File: src/rtl/mc_controller_v2_if.sv
// mc_controller_v2_if: IR/flag inputs, data memory handshake and datapath control strobes
interface mc_controller_v2_if #(parameter int IW = 32);
    logic [IW-1:0] ir;
    logic          ir_valid;
    logic [3:0]    nzcv;
    logic          mem_ack;
    logic          write_pc, write_ir, write_reg;
    logic          LA, LB, LC, LF;
    logic [1:0]    pc_s;
    logic          ALU_A_s, ALU_B_s, rd_s;
    logic          mem_req, mem_we;
    logic          und_ins, mem_err, busy;
    logic [2:0]    state;
    modport master (
        input  ir, ir_valid, nzcv, mem_ack,
        output write_pc, write_ir, write_reg, LA, LB, LC, LF, pc_s, ALU_A_s, ALU_B_s, rd_s,
               mem_req, mem_we, und_ins, mem_err, busy, state
    );
    modport slave (
        output ir, ir_valid, nzcv, mem_ack,
        input  write_pc, write_ir, write_reg, LA, LB, LC, LF, pc_s, ALU_A_s, ALU_B_s, rd_s,
               mem_req, mem_we, und_ins, mem_err, busy, state
    );
endinterface

File: src/rtl/mc_controller_v2.sv
// mc_controller_v2: multi-cycle CPU controller with ARM condition gating, branch and load/store sequencing
module mc_controller_v2 #(
    parameter int IW          = 32,
    parameter int HAS_MEM     = 1,
    parameter int MEM_TIMEOUT = 15,
    parameter int TW          = 4
) (
    input logic clk,
    input logic rst,
    mc_controller_v2_if.master bus
);
    typedef enum logic [2:0] {
        FETCH  = 3'd0,
        DECODE = 3'd1,
        EXEC   = 3'd2,
        WB     = 3'd3,
        MEM    = 3'd4,
        MEMWB  = 3'd5,
        BRANCH = 3'd6
    } state_t;
    if (IW < 32 || (1 << TW) <= MEM_TIMEOUT) begin : g_bad_params
        $error("mc_controller_v2: need IW >= 32 and 2**TW > MEM_TIMEOUT");
    end
    state_t        st;
    logic [TW-1:0] cnt;
    logic          und_q, err_q;
    logic [3:0]    cond;
    logic [2:0]    cls;
    logic          n, z, c, v, cond_ok, is_ls, is_bl, is_load, cls_ok;
    assign cond    = bus.ir[31:28];
    assign cls     = bus.ir[27:25];
    assign is_bl   = bus.ir[24];
    assign is_load = bus.ir[20];
    assign {n, z, c, v} = bus.nzcv;
    assign is_ls   = cls == 3'b010;
    assign cls_ok  = cls == 3'b000 || cls == 3'b001 || (HAS_MEM != 0 && is_ls);
    always_comb
        case (cond)
            4'h0:    cond_ok = z;
            4'h1:    cond_ok = !z;
            4'h2:    cond_ok = c;
            4'h3:    cond_ok = !c;
            4'h4:    cond_ok = n;
            4'h5:    cond_ok = !n;
            4'h6:    cond_ok = v;
            4'h7:    cond_ok = !v;
            4'h8:    cond_ok = c && !z;
            4'h9:    cond_ok = !c || z;
            4'hA:    cond_ok = n == v;
            4'hB:    cond_ok = n != v;
            4'hC:    cond_ok = !z && n == v;
            4'hD:    cond_ok = z || n != v;
            4'hE:    cond_ok = 1'b1;
            default: cond_ok = 1'b0;
        endcase
    always_ff @(posedge clk)
        if (!rst) begin
            st    <= FETCH;
            cnt   <= '0;
            und_q <= 1'b0;
            err_q <= 1'b0;
        end else begin
            und_q <= 1'b0;
            err_q <= 1'b0;
            case (st)
                FETCH:  if (bus.ir_valid) st <= DECODE;
                DECODE:
                    if (cond == 4'hF) begin
                        und_q <= 1'b1;
                        st    <= FETCH;
                    end else if (!cond_ok)
                        st <= FETCH;
                    else if (cls == 3'b101)
                        st <= BRANCH;
                    else if (cls_ok)
                        st <= EXEC;
                    else begin
                        und_q <= 1'b1;
                        st    <= FETCH;
                    end
                EXEC:   st <= is_ls ? MEM : (bus.ir[24:23] == 2'b10 ? FETCH : WB);
                // ack wins over timeout, even on the last allowed cycle
                MEM:
                    if (bus.mem_ack) begin
                        cnt <= '0;
                        st  <= is_load ? MEMWB : FETCH;
                    end else if (cnt == TW'(MEM_TIMEOUT)) begin
                        cnt   <= '0;
                        err_q <= 1'b1;
                        st    <= FETCH;
                    end else
                        cnt <= cnt + TW'(1);
                default: st <= FETCH;
            endcase
        end
    assign bus.write_ir  = st == FETCH && bus.ir_valid;
    assign bus.write_pc  = (st == FETCH && bus.ir_valid) || st == BRANCH;
    assign bus.write_reg = st == WB || st == MEMWB || (st == BRANCH && is_bl);
    assign bus.LA        = st == DECODE;
    assign bus.LB        = st == DECODE;
    assign bus.LC        = st == EXEC;
    assign bus.LF        = st == EXEC && !is_ls && is_load;
    assign bus.pc_s      = st == BRANCH ? 2'b01 : 2'b00;
    assign bus.ALU_A_s   = st == BRANCH;
    assign bus.ALU_B_s   = st == BRANCH || (st == EXEC && is_ls);
    assign bus.rd_s      = st == BRANCH && is_bl;
    assign bus.mem_req   = st == MEM;
    assign bus.mem_we    = st == MEM && !is_load;
    assign bus.und_ins   = und_q;
    assign bus.mem_err   = err_q;
    assign bus.busy      = st != FETCH;
    assign bus.state     = st;
endmodule

File: src/flat_wrapper.sv
// flat-port wrapper written by rule: the top's interface ports become plain ports
module mc_controller_v2_flat 
#(
    parameter int IW          = 32,
    parameter int HAS_MEM     = 1,
    parameter int MEM_TIMEOUT = 15,
    parameter int TW          = 4
)
  (clk, rst, bus_ir, bus_ir_valid, bus_nzcv, bus_mem_ack, bus_write_pc, bus_write_ir, bus_write_reg, bus_LA, bus_LB, bus_LC, bus_LF, bus_pc_s, bus_ALU_A_s, bus_ALU_B_s, bus_rd_s, bus_mem_req, bus_mem_we, bus_und_ins, bus_mem_err, bus_busy, bus_state);
  mc_controller_v2_if #(.IW(IW)) bus_i ();
  input logic clk;
  input logic rst;
  input wire logic [$bits(bus_i.ir)-1:0] bus_ir;
  input wire logic [$bits(bus_i.ir_valid)-1:0] bus_ir_valid;
  input wire logic [$bits(bus_i.nzcv)-1:0] bus_nzcv;
  input wire logic [$bits(bus_i.mem_ack)-1:0] bus_mem_ack;
  output wire logic [$bits(bus_i.write_pc)-1:0] bus_write_pc;
  output wire logic [$bits(bus_i.write_ir)-1:0] bus_write_ir;
  output wire logic [$bits(bus_i.write_reg)-1:0] bus_write_reg;
  output wire logic [$bits(bus_i.LA)-1:0] bus_LA;
  output wire logic [$bits(bus_i.LB)-1:0] bus_LB;
  output wire logic [$bits(bus_i.LC)-1:0] bus_LC;
  output wire logic [$bits(bus_i.LF)-1:0] bus_LF;
  output wire logic [$bits(bus_i.pc_s)-1:0] bus_pc_s;
  output wire logic [$bits(bus_i.ALU_A_s)-1:0] bus_ALU_A_s;
  output wire logic [$bits(bus_i.ALU_B_s)-1:0] bus_ALU_B_s;
  output wire logic [$bits(bus_i.rd_s)-1:0] bus_rd_s;
  output wire logic [$bits(bus_i.mem_req)-1:0] bus_mem_req;
  output wire logic [$bits(bus_i.mem_we)-1:0] bus_mem_we;
  output wire logic [$bits(bus_i.und_ins)-1:0] bus_und_ins;
  output wire logic [$bits(bus_i.mem_err)-1:0] bus_mem_err;
  output wire logic [$bits(bus_i.busy)-1:0] bus_busy;
  output wire logic [$bits(bus_i.state)-1:0] bus_state;
  assign bus_i.ir = bus_ir;
  assign bus_i.ir_valid = bus_ir_valid;
  assign bus_i.nzcv = bus_nzcv;
  assign bus_i.mem_ack = bus_mem_ack;
  assign bus_write_pc = bus_i.write_pc;
  assign bus_write_ir = bus_i.write_ir;
  assign bus_write_reg = bus_i.write_reg;
  assign bus_LA = bus_i.LA;
  assign bus_LB = bus_i.LB;
  assign bus_LC = bus_i.LC;
  assign bus_LF = bus_i.LF;
  assign bus_pc_s = bus_i.pc_s;
  assign bus_ALU_A_s = bus_i.ALU_A_s;
  assign bus_ALU_B_s = bus_i.ALU_B_s;
  assign bus_rd_s = bus_i.rd_s;
  assign bus_mem_req = bus_i.mem_req;
  assign bus_mem_we = bus_i.mem_we;
  assign bus_und_ins = bus_i.und_ins;
  assign bus_mem_err = bus_i.mem_err;
  assign bus_busy = bus_i.busy;
  assign bus_state = bus_i.state;
  mc_controller_v2 #(.IW(IW), .HAS_MEM(HAS_MEM), .MEM_TIMEOUT(MEM_TIMEOUT), .TW(TW)) u_core (.clk(clk), .rst(rst), .bus(bus_i));
endmodule
File: config.mk
export PLATFORM = ihp-sg13g2
export DESIGN_NAME = mc_controller_v2_flat
export DESIGN_NICKNAME = d
export VERILOG_FILES = /design/src/rtl/mc_controller_v2_if.sv /design/src/rtl/mc_controller_v2.sv /design/src/flat_wrapper.sv
export SDC_FILE = /design/constraint.sdc
export NUM_CORES = 1
export LEC_CHECK = 0
export ABC_AREA = 1
export BUFFER_PORTS_ARGS = -buffer_cell sg13g2_buf_2
export CAP_MARGIN = 20
export CORE_AREA = 30 30 93 96
export CTS_CLUSTER_DIAMETER = 60
export DETAILED_ROUTE_END_ITERATION = 7
export DIE_AREA = 0 0 123 126
export PLACE_DENSITY = 0.73
export SLEW_MARGIN = 5
export SYNTH_ARGS = -nofsm -noshare
export SYNTH_HDL_FRONTEND = slang
export SYNTH_SLANG_ARGS = --single-unit
File: constraint.sdc
create_clock -name clk -period 0.9 [get_ports clk]
set_input_delay 0.09 -clock clk [delete_from_list [all_inputs] [get_ports clk]]
set_output_delay 0.09 -clock clk [all_outputs]
set_load 0.01 [all_outputs]
==> impl_metrics.csv <==
group,metric,value,unit
run_status,status,"finished with violations",
run_status,failed_checks,"negative setup slack",
clock_tree,tritoncts,"done",
floorplan,die_y,126,µm
clock_tree,root_buffer,"buf_2",
finish,antenna_cells,0,
power,leakage,124,nW
timing,drv_fanout,0,
grt,grt_use_total,3.78,%
worst_setup_path,slowest_stage,"dfrbpq_2",
worst_hold_path,hp-start,"rst",
clock_tree,h-tree-depth,1,
synthesis,syn-mean-instance-area,11.5,µm²
worst_setup_path,reg2reg_depth,7,
timing,period_share,114,%
route,routed_wl,4360,µm
route,ant_nets,0,
synthesis,syn-instance-count,117,
route,vias_per_cell,5.21,
worst_setup_path,crit_required,0.81,ns
power,pwr-share-comb,43.8,%
power,power.switching,364,µW
synthesis,synth_xor_area_share,2.17,%
worst_setup_path,startpoint_type,"flop",
worst_setup_path,cp-end-kind,"output port",
timing,rsz0062_at_grt,"true",
power,switching_share,27.2,%
worst_setup_path,cpPeakStageDelay,0.22,ns
finish,syn_to_final_growth,67.8,%
power,pwr-share-clk,12.5,%
timing,max_freq,973,MHz
worst_setup_path,crit_fanout,3,
synthesis,synth_warnings,1,
worst_setup_path,reg2reg_slack,-0.08,ns
synthesis,synth_compound_gate_area_share,14.6,%
grt,first_global_vias,1007,
timing,timing.hold.ws,0.105,ns
timing,fin_crit,1.03,ns
timing,fin_skew,0.00300,ns
worst_hold_path,hold_depth,3,
synthesis,yosys.cell_types.count,26,
grt,grt_pass1_wl,6450,µm
floorplan,initial_utilization,33.4,%
floorplan,dieArea,0.0155,mm²
power,power-per-cell-area,594,mW/mm²
timing,finalSetupViolCount,17,
route,dr.pass1.iters,4,
finish,final_area,0.00225,mm²
power,power.share.sequential,43.7,%
route,via_count,1006,
timing,slew_viol_final,0,
power,intPower,971,µW
worst_setup_path,crit_buf_inv,3,
worst_hold_path,worstHoldEndpoint,"u_core.bus.und_ins",
worst_setup_path,crit_family,"simple AND/OR/NAND/NOR gates",
place,portBuffers,36,
worst_setup_path,critical_path_class,"flop to output port",
timing,hold_viol,0,
synthesis,synth_comb_area_leader,"simple AND/OR/NAND/NOR gates",
grt,antenna_found_initial,0,
route,routed-wl-metal4,179,µm
floorplan,n_tap_cell,0,
worst_setup_path,path_cells,"inv_1 > nand2_2 > nor2_2 > nand2_2 > buf_1 > nor2b_1 > buf_2",
synthesis,synthesis.area,0.00134,mm²
floorplan,core,0.00401,mm²
place,post_dp_cell_area,0.00183,mm²
place,gp_congestion,0.585,
place,hpwl,3380,µm
floorplan,num_io_pins,60,
grt,grt_max_degree,7,
synthesis,ys_seq_area_share,32.9,%
timing,worst_slack,-0.128,ns
synthesis,yosys.area_share.simple,37.3,%
finish,drive_gt1_share,46.6,%
route,top_layer,"Metal4",
worst_hold_path,hold_path.class,"input port to flop",
clock_tree,numCtsBuffers,3,
worst_setup_path,reg2reg_to,"u_core.bus.state[0]",
clock_tree,clkLatencyLatePin,0.16,ns
clock_tree,cts_sinks,9,
worst_setup_path,r2r_start,"u_core.bus.state[2]",
route,drc,0,
timing,setup_tns,-0.831,ns
power,ir_drop,4.71,mV
synthesis,synth_mux_area_share,0,%
finish,finalNetCount,234,
timing,worstMarginPinSlew,0.176,ns
route,wl_metal3,2110,µm
job,maxCapViolations,0,
grt,overflow,0,
route,drt-initial-drc-count,51,
floorplan,die_width,123,µm
route,routedWlPerCell,22.6,µm
route,wl_metal2,2070,µm
floorplan,fp-row-count,17,
timing,slew_headroom,93.0,%
worst_setup_path,cpMostUsedCell,"nand2_2",
synthesis,ys_ff_latch,9,
clock_tree,clk_pin_slew,0.06,ns
worst_setup_path,cp.arrival,0.94,ns
clock_tree,clockBufferDepth,2,
[cells in the mapped netlist, drive strengths merged]
library cell | instances | area, µm²
nor4 | 2 | 21.8
nand3b | 1 | 12.7
buf | 3 | 21.8
nand2 | 24 | 189
dfrbpq | 9 | 441
xor2 | 2 | 29.0
a22oi | 2 | 21.7
o21ai | 9 | 81.6
tiehi | 1 | 7.26
nor3 | 5 | 59.9
nand3 | 7 | 63.5
a21oi | 8 | 78.0
inv | 23 | 138
nor2 | 14 | 105
tielo | 1 | 7.26
nand2b | 1 | 9.07
and3 | 1 | 12.7
nor2b | 2 | 18.1
a221oi | 1 | 14.5
and2 | 1 | 9.07
[sequential cells by signal (all words and copies together) (netlist names)]
signal              flops
u_core.bus.state        3
u_core.cnt              4
u_core.bus.und_ins      1
u_core.bus.mem_err      1
[power groups by stage]
stage | combinational, mW | sequential (mW) | clock, mW
after floorplan | 0.158 | 0.596 | 0
after global placement | 0.315 | 0.589 | 0
after detailed placement | 0.325 | 0.589 | 0
after CTS | 0.498 | 0.582 | 0.171
after global routing | 0.627 | 0.584 | 0.186
final | 0.585 | 0.583 | 0.167
[worst max-delay path by stage]
stage                   startpoint                  end  slack (ns)  depth (start not counted)
4_1_cts        u_core.bus.state[1]         bus_write_pc       -0.09                          6
2_1_floorplan  u_core.bus.state[2]  u_core.bus.state[2]       -0.03                          8
3_3_place_gp           bus_nzcv[3]  u_core.bus.state[2]        0.01                         10
3_5_place_dp            bus_ir[30]   u_core.bus.und_ins       -0.04                         11
5_1_grt        u_core.bus.state[0]               bus_LF       -0.19                          7
6_report       u_core.bus.state[0]               bus_LF       -0.13                          7
[stage by stage]
| stage | util (%) | worst slack (ns) | total power [mW] | instances |
|---|---|---|---|---|
| 2_1_floorplan | - | -0.0257 | 0.754 | 125 |
| 6_report | 56.1 | -0.128 | 1.34 | 193 |
| 3_5_place_dp | 45.6 | -0.0383 | 0.914 | 175 |
| 5_1_grt | 56.1 | -0.194 | 1.40 | 193 |
| 3_3_place_gp | 45.6 | 0.0102 | 0.904 | 175 |
| 4_1_cts | 52.7 | -0.0886 | 1.25 | 191 |
[what timing repair did]
action,4_1_cts,5_1_grt
setup buffers,13,2
hold endpoints to repair,0,0
pin swaps,10,8
resized for setup,32,18
endpoints found under the setup margin,12,20
hold buffers,0,0
[placed cells by master (no fill, tap or decap), types with 2 or more instances in the layout]
| cell | instances |
|---|---|
| a21oi_1 | 5 |
| a21oi_2 | 3 |
| a22oi_1 | 2 |
| buf_1 | 17 |
| buf_2 | 42 |
| buf_8 | 11 |
| dfrbpq_1 | 6 |
| dfrbpq_2 | 3 |
| inv_1 | 17 |
| inv_2 | 5 |
| inv_4 | 2 |
| nand2_1 | 16 |
| nand2_2 | 8 |
| nand3_1 | 7 |
| nor2_1 | 5 |
| nor2_2 | 9 |
| nor2b_1 | 2 |
| nor3_2 | 4 |
| nor4_2 | 2 |
| o21ai_1 | 9 |
| tiehi | 9 |
| xor2_1 | 2 |
[kinds of logic after synthesis]
logic type             count (synthesis)
flip-flops                             9
buffers and inverters                 26
XOR/XNOR                               2
AND/OR/NAND/NOR                       58
AO/OA/AOI/OAI                         20
other                                  2
[worst reg2reg max path, stage delays in order (launching register included)]
cell,delay (ns)
dfrbpq_2,0.21
inv_4,0.03
buf_8,0.07
nor3_2,0.14
buf_1,0.12
and3_2,0.16
nor3_2,0.05
nor3_2,0.09
[final cells by class]
type	count	area, µm²
clock inverter	1	5.44
sequential	9	446
fill	244	1760
multi-input combinational	80	816
inverter	23	145
tie	10	72.6
clock buffer	3	27.2
timing repair buffer	67	737
[metal layers]
metal / up-vias / GRT usage, %
Metal3: 36 / 6.44
Metal1: 518 / -
Metal4: 0 / 0.149
Metal5: - / 0
Metal2: 452 / 8.81
Note: power is estimated with default switching activity, not from simulation.
